File: config.mk
export PLATFORM = asap7
export DESIGN_NAME = matmul_engine
export DESIGN_NICKNAME = d
export VERILOG_FILES = /design/src/rtl/matmul_engine.sv
export SDC_FILE = /design/constraint.sdc
export NUM_CORES = 2
export LEC_CHECK = 0
export BUFFER_PORTS_ARGS = -buffer_cell BUFx2_ASAP7_75t_R
export CAP_MARGIN = 20
export CORE_UTILIZATION = 64
export CORNER = WC
export CTS_CLUSTER_DIAMETER = 30
export DETAILED_ROUTE_END_ITERATION = 10
export GPL_TIMING_DRIVEN = 0
export PLACE_DENSITY = 0.94
export REMOVE_ABC_BUFFERS = 1
export SLEW_MARGIN = 20
export SYNTH_ARGS = -nofsm -noshare
export SYNTH_HDL_FRONTEND = slang
export SYNTH_SLANG_ARGS = --single-unit
File: constraint.sdc
# times in ps, capacitances in fF
create_clock -name CLK -period 1420 [get_ports CLK]
set_input_delay 213 -clock CLK [delete_from_list [all_inputs] [get_ports CLK]]
set_output_delay 213 -clock CLK [all_outputs]
set_load 3 [all_outputs]
File: src/rtl/matmul_engine.sv
// matmul_engine: weight-stationary Y = W*X engine with handshake, signed mode and saturation
module matmul_engine #(
  parameter int N = 5,
  parameter int K = 5,
  parameter int T = 10,
  parameter int DW = 8,
  parameter int OW = 8,
  parameter int SIGNED = 0,
  parameter int AW = 2*DW+$clog2(K)
) (
  input  logic            CLK,
  input  logic            RST,
  input  logic            START,
  input  logic            SAT,
  input  logic            W_VAL,
  input  logic [K*DW-1:0] W_DATA,
  input  logic            IN_VAL,
  output logic            IN_RDY,
  input  logic [K*DW-1:0] IN_DATA,
  output logic            OUT_VAL,
  output logic [N*OW-1:0] OUT_DATA,
  output logic [N-1:0]    OUT_OV,
  output logic            BUSY,
  output logic            DONE
);
  localparam int WCW = $clog2(N+1);
  localparam int VCW = $clog2(T+1);

  typedef enum logic [1:0] {IDLE, LOAD_W, RUN, DRAIN} state_t;

  state_t state_q, state_d;
  logic [WCW-1:0] wcnt_q, wcnt_d;
  logic [VCW-1:0] vcnt_q, vcnt_d;
  logic dcnt_q, dcnt_d;
  logic sat_q, sat_d;
  logic done_d, done_q;
  logic [K*DW-1:0] w_q [N];
  logic [K*DW-1:0] x_q;
  logic v0_q, v1_q;
  logic [2*DW-1:0] prod_q [N][K];
  logic out_val_q;
  logic [N*OW-1:0] out_q, conv;
  logic [N-1:0] ov_q, ov;
  logic [AW-1:0] acc;
  logic [OW-1:0] lim;
  logic accept;

  function automatic logic [2*DW-1:0] ext_d(input logic [DW-1:0] v);
    logic signed [2*DW-1:0] s;
    s = $signed(v);
    return (SIGNED != 0) ? s : {{DW{1'b0}}, v};
  endfunction

  function automatic logic [AW-1:0] ext_p(input logic [2*DW-1:0] p);
    logic signed [AW-1:0] s;
    s = $signed(p);
    return (SIGNED != 0) ? s : AW'(p);
  endfunction

  assign IN_RDY = state_q == RUN;
  assign BUSY = state_q != IDLE;
  assign accept = IN_VAL && IN_RDY;
  assign OUT_VAL = out_val_q;
  assign OUT_DATA = out_q;
  assign OUT_OV = ov_q;
  assign DONE = done_q;

  // Job sequencing: weight load, vector streaming, then a two-cycle drain
  always_comb begin
    state_d = state_q;
    wcnt_d = wcnt_q;
    vcnt_d = vcnt_q;
    dcnt_d = dcnt_q;
    sat_d = sat_q;
    done_d = 1'b0;
    case (state_q)
      IDLE: if (START) begin
        state_d = LOAD_W;
        sat_d = SAT;
        wcnt_d = '0;
        vcnt_d = '0;
      end
      LOAD_W: if (W_VAL) begin
        wcnt_d = wcnt_q + 1'b1;
        state_d = (wcnt_q == WCW'(N-1)) ? RUN : LOAD_W;
      end
      RUN: if (IN_VAL) begin
        vcnt_d = vcnt_q + 1'b1;
        dcnt_d = 1'b0;
        state_d = (vcnt_q == VCW'(T-1)) ? DRAIN : RUN;
      end
      DRAIN: begin
        dcnt_d = 1'b1;
        state_d = dcnt_q ? IDLE : DRAIN;
        done_d = dcnt_q;
      end
      default: state_d = IDLE;
    endcase
  end

  // Control state register
  always_ff @(posedge CLK) begin
    if (RST) begin
      state_q <= IDLE;
      wcnt_q <= '0;
      vcnt_q <= '0;
      dcnt_q <= 1'b0;
      sat_q <= 1'b0;
      done_q <= 1'b0;
    end else begin
      state_q <= state_d;
      wcnt_q <= wcnt_d;
      vcnt_q <= vcnt_d;
      dcnt_q <= dcnt_d;
      sat_q <= sat_d;
      done_q <= done_d;
    end
  end

  // Weight rows are written in arrival order and kept until the next load
  always_ff @(posedge CLK) begin
    for (int n = 0; n < N; n++)
      if (state_q == LOAD_W && W_VAL && wcnt_q == WCW'(n)) w_q[n] <= W_DATA;
  end

  // Input capture and stage-1 products against the stationary weights
  always_ff @(posedge CLK) begin
    if (accept) x_q <= IN_DATA;
    for (int n = 0; n < N; n++)
      for (int k = 0; k < K; k++)
        prod_q[n][k] <= ext_d(w_q[n][k*DW +: DW]) * ext_d(x_q[k*DW +: DW]);
  end

  // Full-precision reduction per lane, then range check and saturate or wrap
  always_comb begin
    conv = '0;
    ov = '0;
    acc = '0;
    lim = '0;
    for (int n = 0; n < N; n++) begin
      acc = '0;
      for (int k = 0; k < K; k++) acc = acc + ext_p(prod_q[n][k]);
      ov[n] = (SIGNED != 0) ? !(&acc[AW-1:OW-1] || ~|acc[AW-1:OW-1]) : |acc[AW-1:OW];
      lim = (SIGNED != 0) ? (acc[AW-1] ? {1'b1, {(OW-1){1'b0}}} : {1'b0, {(OW-1){1'b1}}}) : '1;
      conv[n*OW +: OW] = (sat_q && ov[n]) ? lim : acc[OW-1:0];
    end
  end

  // Pipeline valids and output registers; reset discards anything in flight
  always_ff @(posedge CLK) begin
    if (RST) begin
      v0_q <= 1'b0;
      v1_q <= 1'b0;
      out_val_q <= 1'b0;
      out_q <= '0;
      ov_q <= '0;
    end else begin
      v0_q <= accept;
      v1_q <= v0_q;
      out_val_q <= v1_q;
      if (v1_q) begin
        out_q <= conv;
        ov_q <= ov;
      end
    end
  end
endmodule
File: asap7_excerpts/config.mk
# Some lines of asap7/config.mk
# A value set with ?= is a default, which the design's own settings replace.
export DONT_USE_CELLS          = *x1p*_ASAP7* *xp*_ASAP7*
export DONT_USE_CELLS          += SDF* ICG*
export PLACE_DENSITY ?= 0.60
export MIN_ROUTING_LAYER       ?= M2
export MIN_CLK_ROUTING_LAYER   ?= M4
export MAX_ROUTING_LAYER       ?= M7
File: asap7_excerpts/tech.lef
# Some lines of asap7/lef/asap7_tech_1x_201209.lef
LAYER M2
  TYPE ROUTING ;
  DIRECTION HORIZONTAL ;
  WIDTH 0.018 ;
  PITCH 0.045 0.036 ;
END M2
LAYER M3
  TYPE ROUTING ;
  DIRECTION VERTICAL ;
  PITCH 0.036 ;
  WIDTH 0.018 ;
END M3
LAYER M4
  TYPE ROUTING ;
  DIRECTION HORIZONTAL ;
  PITCH 0.048 ;
  WIDTH 0.024 ;
END M4
LAYER M5
  TYPE ROUTING ;
  DIRECTION VERTICAL ;
  PITCH 0.048 ;
  WIDTH 0.024 ;
END M5
LAYER M6
  TYPE ROUTING ;
  DIRECTION HORIZONTAL ;
  PITCH 0.064 ;
  WIDTH 0.032 ;
END M6
LAYER M7
  TYPE ROUTING ;
  DIRECTION VERTICAL ;
  PITCH 0.064 ;
  WIDTH 0.032 ;
  TYPE ROUTING ;
  DIRECTION VERTICAL ;
END M7
# Some lines of asap7/lef/asap7sc7p5t_28_R_1x_220121a.lef
SITE asap7sc7p5t
  CLASS CORE ;
  SIZE 0.054 BY 0.270 ;
END asap7sc7p5t
File: asap7_excerpts/setRC.tcl
# Some lines of asap7/setRC.tcl
# kohm/um and fF/um, for estimates until the routed wires are extracted.
set_layer_rc -layer M2 -resistance 4.62311E-02 -capacitance 1.84542E-01
set_layer_rc -layer M3 -resistance 3.63251E-02 -capacitance 1.53955E-01
set_layer_rc -layer M4 -resistance 2.03083E-02 -capacitance 1.89434E-01
set_layer_rc -layer M5 -resistance 1.93005E-02 -capacitance 1.71593E-01
set_layer_rc -layer M6 -resistance 1.18619E-02 -capacitance 1.76146E-01
set_layer_rc -layer M7 -resistance 1.25311E-02 -capacitance 1.47030E-01
set_wire_rc -signal -resistance 3.23151E-02 -capacitance 1.73323E-01
set_wire_rc -clock -resistance 5.13971E-02 -capacitance 1.44549E-01
File: asap7_excerpts/cells.lib
/* Excerpt of the cell library that the flow read, with its values unchanged. It holds, for a
   selection of cell families, the type with the most instances after synthesis. It also covers part
   of the worst setup path after layout. Delay tables are given for some arcs of that path, cut to
   the rows and columns near its slews and loads. Of an arc's conditions, only those that set its
   delay on the path are kept. Units and nominal conditions, the same in each file, are given once.
   Everything else is left out. */
/* asap7/lib/NLDM/asap7sc7p5t_INVBUF_RVT_SS_nldm_220122.lib.gz */
library (asap7sc7p5t_INVBUF_RVT_SS_nldm_211120) {
  delay_model : table_lookup;
  capacitive_load_unit (1,ff);
  leakage_power_unit : "1pW";
  time_unit : "1ps";
  voltage_unit : "1V";
  nom_temperature : 100;
  nom_voltage : 0.63;
  operating_conditions (PVT_0P63V_100C) {
    process : 1;
    temperature : 100;
    voltage : 0.63;
  }
  lu_table_template (delay_template_7x7_x1) {
    variable_1 : input_net_transition;
    variable_2 : total_output_net_capacitance;
  }
  cell (BUFx12f_ASAP7_75t_R) {
    area : 0.26244;
    pin (Y) {
      direction : output;
      function : "A";
      timing () {
        related_pin : "A";
        timing_sense : positive_unate;
        timing_type : combinational;
        cell_fall (delay_template_7x7_x1) {
          index_1 ("40, 80, 160");
          index_2 ("5.76, 11.52, 23.04");
          values ( \
            "35.9052, 39.4659, 45.3064", \
            "45.8674, 49.6192, 55.7432", \
            "59.0847, 63.2252, 69.7302" \
          );
        }
      }
    }
    pin (A) {
      direction : input;
      capacitance : 2.17579;
      rise_capacitance : 2.17579;
      fall_capacitance : 2.17482;
    }
  }
  cell (INVx1_ASAP7_75t_R) {
    area : 0.04374;
    leakage_power () {
      value : 707.158;
    }
    pin (Y) {
      direction : output;
      function : "!A";
    }
    pin (A) {
      direction : input;
      capacitance : 0.578766;
      rise_capacitance : 0.578766;
      fall_capacitance : 0.578112;
    }
  }
}
/* asap7/lib/NLDM/asap7sc7p5t_OA_RVT_SS_nldm_211120.lib.gz */
library (asap7sc7p5t_OA_RVT_SS_nldm_211120) {
  lu_table_template (delay_template_7x7_x1) {
    variable_1 : input_net_transition;
    variable_2 : total_output_net_capacitance;
  }
  cell (OA22x2_ASAP7_75t_R) {
    area : 0.1458;
    pin (Y) {
      direction : output;
      function : "(A1 * B1) + (A1 * B2) + (A2 * B1) + (A2 * B2)";
      timing () {
        related_pin : "B1";
        timing_sense : positive_unate;
        timing_type : combinational;
        when : "(A1 * !A2 * !B2)";
        cell_fall (delay_template_7x7_x1) {
          index_1 ("10, 20, 40");
          index_2 ("1.44, 2.88, 5.76");
          values ( \
            "40.8486, 46.4798, 55.5454", \
            "43.3539, 48.9814, 58.0479", \
            "48.3208, 53.9415, 63.0102" \
          );
        }
      }
    }
    pin (A1) {
      direction : input;
      capacitance : 0.505509;
      rise_capacitance : 0.501384;
      fall_capacitance : 0.505509;
    }
    pin (A2) {
      direction : input;
      capacitance : 0.543659;
      rise_capacitance : 0.543593;
      fall_capacitance : 0.543659;
    }
    pin (B1) {
      direction : input;
      capacitance : 0.46075;
      rise_capacitance : 0.46075;
      fall_capacitance : 0.460359;
    }
    pin (B2) {
      direction : input;
      capacitance : 0.51334;
      rise_capacitance : 0.51334;
      fall_capacitance : 0.508141;
    }
  }
}
/* asap7/lib/NLDM/asap7sc7p5t_SIMPLE_RVT_SS_nldm_211120.lib.gz */
library (asap7sc7p5t_SIMPLE_RVT_SS_nldm_211120) {
  lu_table_template (delay_template_7x7_x1) {
    variable_1 : input_net_transition;
    variable_2 : total_output_net_capacitance;
  }
  cell (FAx1_ASAP7_75t_R) {
    area : 0.20412;
    leakage_power () {
      value : 2874.07;
    }
    pin (CON) {
      direction : output;
      function : "(!A * !B) + (!A * !CI) + (!B * !CI)";
    }
    pin (SN) {
      direction : output;
      function : "(A * B * !CI) + (A * !B * CI) + (!A * B * CI) + (!A * !B * !CI)";
    }
    pin (A) {
      direction : input;
      capacitance : 1.68142;
      rise_capacitance : 1.68142;
      fall_capacitance : 1.67812;
    }
    pin (B) {
      direction : input;
      capacitance : 1.83977;
      rise_capacitance : 1.83875;
      fall_capacitance : 1.83977;
    }
    pin (CI) {
      direction : input;
      capacitance : 1.3961;
      rise_capacitance : 1.3915;
      fall_capacitance : 1.3961;
    }
  }
  cell (MAJx2_ASAP7_75t_R) {
    area : 0.13122;
    pin (Y) {
      direction : output;
      function : "(A * B) + (A * C) + (B * C)";
      timing () {
        related_pin : "A";
        timing_sense : positive_unate;
        timing_type : combinational;
        when : "(B * !C)";
        cell_fall (delay_template_7x7_x1) {
          index_1 ("20, 40");
          index_2 ("1.44, 2.88, 5.76");
          values ( \
            "43.2577, 48.7086, 57.5784", \
            "49.4732, 54.8446, 63.7099" \
          );
        }
      }
    }
    pin (A) {
      direction : input;
      capacitance : 0.55588;
      rise_capacitance : 0.555594;
      fall_capacitance : 0.55588;
    }
    pin (B) {
      direction : input;
      capacitance : 1.04623;
      rise_capacitance : 1.03783;
      fall_capacitance : 1.04623;
    }
    pin (C) {
      direction : input;
      capacitance : 0.882621;
      rise_capacitance : 0.882621;
      fall_capacitance : 0.880914;
    }
  }
  cell (NOR2x1_ASAP7_75t_R) {
    area : 0.08748;
    leakage_power () {
      value : 1352.53;
    }
    pin (Y) {
      direction : output;
      function : "(!A * !B)";
    }
    pin (A) {
      direction : input;
      capacitance : 0.940205;
      rise_capacitance : 0.913092;
      fall_capacitance : 0.940205;
    }
    pin (B) {
      direction : input;
      capacitance : 0.955654;
      rise_capacitance : 0.955654;
      fall_capacitance : 0.953931;
    }
  }
  cell (XNOR2x2_ASAP7_75t_R) {
    area : 0.16038;
    leakage_power () {
      value : 3279.96;
    }
    pin (Y) {
      direction : output;
      function : "(A * B) + (!A * !B)";
      timing () {
        related_pin : "B";
        timing_sense : negative_unate;
        timing_type : combinational;
        when : "!A";
        cell_rise (delay_template_7x7_x1) {
          index_1 ("10, 20");
          index_2 ("1.44, 2.88, 5.76");
          values ( \
            "43.8185, 49.056, 58.6787", \
            "46.7809, 52.0103, 61.6559" \
          );
        }
      }
    }
    pin (A) {
      direction : input;
      capacitance : 0.902191;
      rise_capacitance : 0.901377;
      fall_capacitance : 0.902191;
    }
    pin (B) {
      direction : input;
      capacitance : 0.858791;
      rise_capacitance : 0.858791;
      fall_capacitance : 0.773648;
    }
  }
}
Use of the excerpt's cells after synthesis
instances and area
  cell type         count  area of all instances (sq um)
  INVx1             2156   94.303
  NOR2x1            1904   166.562
  FAx1              1114   227.390
  XNOR2x2           833    133.597
  MAJx2             421    55.244
  OA22x2            34     4.957
  other types (35)  3445   483.137
  total             9907   1165.190

Slew, load and delay along the final worst setup path
Loads are pin plus wire capacitance. Wire resistance can move a delay away from a plain table lookup.

start of the path
  path type = reg2reg
  launch clock arrival = 125.6 ps

arcs
  cell type  pins       transitions   wire delay to the input (ps)  input slew (ps)  fanout  load capacitance (fF)  arc delay (ps)  output arrival (ps)
  DFFHQNx3   CLK -> QN  rise -> fall  0.0                           21.9             19      21.11                  166.4           292.0
  BUFx12f    A -> Y     fall -> fall  6.1                           126.3            13      20.43                  57.9            356.0
  BUFx12f    A -> Y     fall -> fall  13.0                          53.3             19      22.62                  46.1            415.1
  OR4x1      C -> Y     fall -> fall  7.6                           38.6             1       1.17                   65.8            488.4
  INVx1      A -> Y     fall -> rise  0.2                           30.4             1       2.06                   27.7            516.3
  FAx1       B -> SN    rise -> fall  0.2                           37.2             2       2.46                   118.7           635.1
  XOR2x2     A -> Y     fall -> rise  0.1                           120.7            1       1.74                   75.1            710.4
  FAx1       A -> SN    rise -> fall  0.1                           24.5             1       0.70                   62.7            773.2
  INVx1      A -> Y     fall -> rise  0.1                           40.8             1       1.46                   27.1            800.3
  FAx1       CI -> CON  rise -> fall  0.1                           31.6             1       0.69                   28.6            829.0
  INVx1      A -> Y     fall -> rise  0.0                           36.6             1       2.02                   29.6            858.6
  FAx1       A -> CON   rise -> fall  0.3                           38.2             1       0.93                   32.1            891.0
  INVx1      A -> Y     fall -> rise  0.1                           39.4             1       1.93                   29.9            921.0
  FAx1       A -> CON   rise -> fall  0.2                           37.6             2       2.21                   43.4            964.7
  INVx1      A -> Y     fall -> rise  0.2                           62.1             1       1.84                   35.2            1000.1
  FAx1       A -> CON   rise -> fall  0.1                           43.2             2       2.56                   48.0            1048.3
  MAJx2      B -> Y     fall -> fall  0.1                           70.1             1       1.35                   61.4            1109.8
  MAJx2      C -> Y     fall -> fall  0.2                           22.3             4       3.64                   53.8            1163.7
  OA21x2     A2 -> Y    fall -> fall  0.4                           35.3             1       0.87                   42.9            1207.1
  OA21x2     A2 -> Y    fall -> fall  0.1                           17.3             1       0.66                   36.6            1243.8
  OA22x2     B1 -> Y    fall -> fall  0.1                           17.9             2       1.80                   44.2            1288.0
  MAJx2      A -> Y     fall -> fall  0.2                           21.7             1       1.09                   42.4            1330.7
  MAJx2      C -> Y     fall -> fall  0.1                           17.0             1       0.96                   42.8            1373.6
  XNOR2x2    B -> Y     fall -> rise  0.1                           16.3             1       1.81                   46.9            1420.6

end of the path
  arrival = 1421.1 ps
  data required time = 1519.6 ps
  setup slack = 98.5 ps

==> impl_metrics.toml <==
[worst_setup_path]
cp_max_fo = 19
critPathSlowestCell = "DFFHQNx3"
crit_top_cell = "FAx1"
max_stage_delay_ps = 166
path_cells = "BUFx12f -> BUFx12f -> OR4x1 -> INVx1 -> FAx1 -> XOR2x2 -> FAx1 -> INVx1 -> FAx1 -> INVx1 -> FAx1 -> INVx1 -> FAx1 -> INVx1 -> FAx1 -> MAJx2 -> MAJx2 -> OA21x2 -> OA21x2 -> OA22x2 -> MAJx2 -> MAJx2 -> XNOR2x2"
required_ps = 1520
crit_family = "adder cells"
end_kind = "register"
arrival_ps = 1421
path_class = "reg2reg"
r2r_start = "x_q[18]$_DFFE_PP_"
startpoint_type = "register"
critPathBufInv = 7
setup.worst_path.start = "x_q[18]$_DFFE_PP_"

[job]
maxCapViolations = 0

[clock_tree]
cts_buffers = 43
cts_resized = 0
clk_path_buf_depth = 3
htreeDepth = 2
cts_setup_buffers = 0
cts_tree = "built"
cts_sinks = 700
cts.clk_slew.worst_paths_ps = 24
clk_latency_ps = 133
cts_root_buffer = "BUFx16f"
ctsHoldBuffers = 0

[placement]
io_buffers = 134
dp_hpwl_um = 21700
numPlacedInstances = 10084
routabilityCongestion = 0.623

[timing]
timing.final.crit_share_pct = 93.1
final-max-slew-violation-count = 0
finalSetupViolCount = 0
tns_ps = 0
fmax_mhz = 757
clock_skew_ps = 15.8
finalHoldViolCount = 0
worstMarginPinSlew_ps = 251
slew_headroom_pct = 21.4
layout_min_cycle_time_ps = 1321
rsz0062_at_grt = "no"

[synthesis]
synth-simple-area-share_pct = 21.9
synth.most_common_cell = "INVx1"
synth_ff_type = "DFFHQNx1"
ys_ff_latch = 700
yosys-top-cells-area = "FAx1, DFFHQNx1, NOR2x1"
avgSynthCellArea_um2 = 0.118
synth_compound_area_share_pct = 8.66
synthAdderAreaFrac_pct = 24.3
synth-xor-area-share_pct = 16.2
yosysSeqAreaShare_pct = 17.5
synthTopCellsByCount = "INVx1, NOR2x1, FAx1"
synth_cells = 9907
async_flop_share_pct = 0
netlist_area_um2 = 1170
netlist.area_leader.share_pct = 19.5
synth_cell_types = 41
yosysTopAreaCell = "FAx1"
yosys_warnings = 2
synth_comb_area_leader = "adder cells"

[global_route]
track_usage_pct = 16.8
grt_max_degree = 36
grt_pass1_wl_um = 42700
grt_pass1_vias = 78165
grt-ovfl-total = 0

[final_layout]
syn2layout_area_growth_pct = 3.99
drive_gt1_share_pct = 28.7
num_antenna_cells = 0
stdcell_count = 10178
layout.nets = 10950

[floorplan]
chipHeight_um = 44.7
dieArea_um2 = 2000
fp-row-count = 157
io_pins = 135
start_util_pct = 64.5
core_um2 = 1810
dieWidth_um = 44.7

[run_status]
run_status = "finished, final reports clean"

[routing]
avgViaCountPerCell = 7.84
drtPass1Iterations = 8
postRouteAntennaNets = 0
wl_um = 28100
wl_per_cell_um = 2.76
drc = 0
num_vias = 79754
first_iter_violations = 1925

[min_path]
worstHoldStart = "v0_q$_SDFF_PP0_"
min_path_type = "reg2reg"
## through the flow
step / util [%] / cell area [um2] / worst slack [ps] / hold slack (ps)
2_1_floorplan: - / 1130 / 16.2 / 70.2
3_3_place_gp: 63.5 / 1150 / -241 / 72.7
3_5_place_dp: 65.5 / 1180 / 148 / 74.9
4_1_cts: 67.0 / 1210 / 124 / 74.6
5_1_grt: 67.1 / 1210 / 81.5 / 78.0
6_report: 67.1 / 1210 / 98.5 / 74.6
## worst paths after layout
path                      endpoint  slack, ps  cells past startpoint
max          prod_q[3][46]$_DFF_P_         99                     23
min                v1_q$_SDFF_PP0_         75                      1
max reg2reg  prod_q[3][46]$_DFF_P_         99                     23
min reg2reg        v1_q$_SDFF_PP0_         75                      1
## state kept, by name (all words and copies together), names as in the netlist
name	flops
prod_q	400
w_q	200
OUT_DATA	40
x_q	40
OUT_OV	5
vcnt_q	4
wcnt_q	3
state_q	2
DONE	1
OUT_VAL	1
dcnt_q	1
sat_q	1
v0_q	1
v1_q	1
## cell type report
| type | instances | area (um2) |
|---|---|---|
| Multi-Input combinational cell | 6509 | 827 |
| Fill cell | 6136 | 594 |
| Sequential cell | 700 | 205 |
| Inverter | 2156 | 94.3 |
| Timing Repair Buffer | 340 | 46.6 |
| Clock buffer | 60 | 23.4 |
| Tap cell | 393 | 11.5 |
| Clock inverter | 20 | 3.53 |
## worst register-to-register path, stage by stage (launching register included)
cell	delay [ps]
DFFHQNx3	166
BUFx12f	64
BUFx12f	59
OR4x1	73
INVx1	28
FAx1	119
XOR2x2	75
FAx1	63
INVx1	27
FAx1	29
INVx1	30
FAx1	32
INVx1	30
FAx1	44
INVx1	35
FAx1	48
MAJx2	61
MAJx2	54
OA21x2	43
OA21x2	37
OA22x2	44
MAJx2	43
MAJx2	43
XNOR2x2	47
## cells in the final DEF, fill, tap and decap left out, types with 21 or more instances in the layout
master and n:
INVx1 2154, NOR2x1 1904, FAx1 1114, XNOR2x2 833, DFFHQNx1 659, MAJx2 421, AO21x1 397, XOR2x2 335
OR2x2 284, OR3x1 199, OA21x2 198, BUFx2 173, AND2x2 152, NAND2x1 124, OR4x1 92, AND3x1 89
BUFx12f 74, OA211x2 60, BUFx24 47, DFFHQNx3 41, BUFx4f 38, OAI21x1 37, OA22x2 34, AOI21x1 32
AOI221x1 26, OAI22x1 21, BUFx6f 21
## metal layers
layer  share of wire (%)  GRT usage, %  wire, um
M2                    25          32.3      6950
M3                    52          36.6     14700
M4                    16          6.03      4540
M5                   6.6          6.64      1860
M6                  0.14       0.00918        38
M7                  0.19         0.259        53
## kinds of logic after synthesis
| family | after synthesis |
|---|---|
| adder cells (fa/ha/maj) | 1535 |
| XOR/XNOR | 1176 |
| AND/OR/NAND/NOR | 2883 |
| AO/OA/AOI/OAI | 915 |
| buffers and inverters | 2698 |
| flip-flops | 700 |
Power is left out: the tool's default activity adds up to more than one toggle a clock period on the data nets, which glitch-free logic cannot reach.
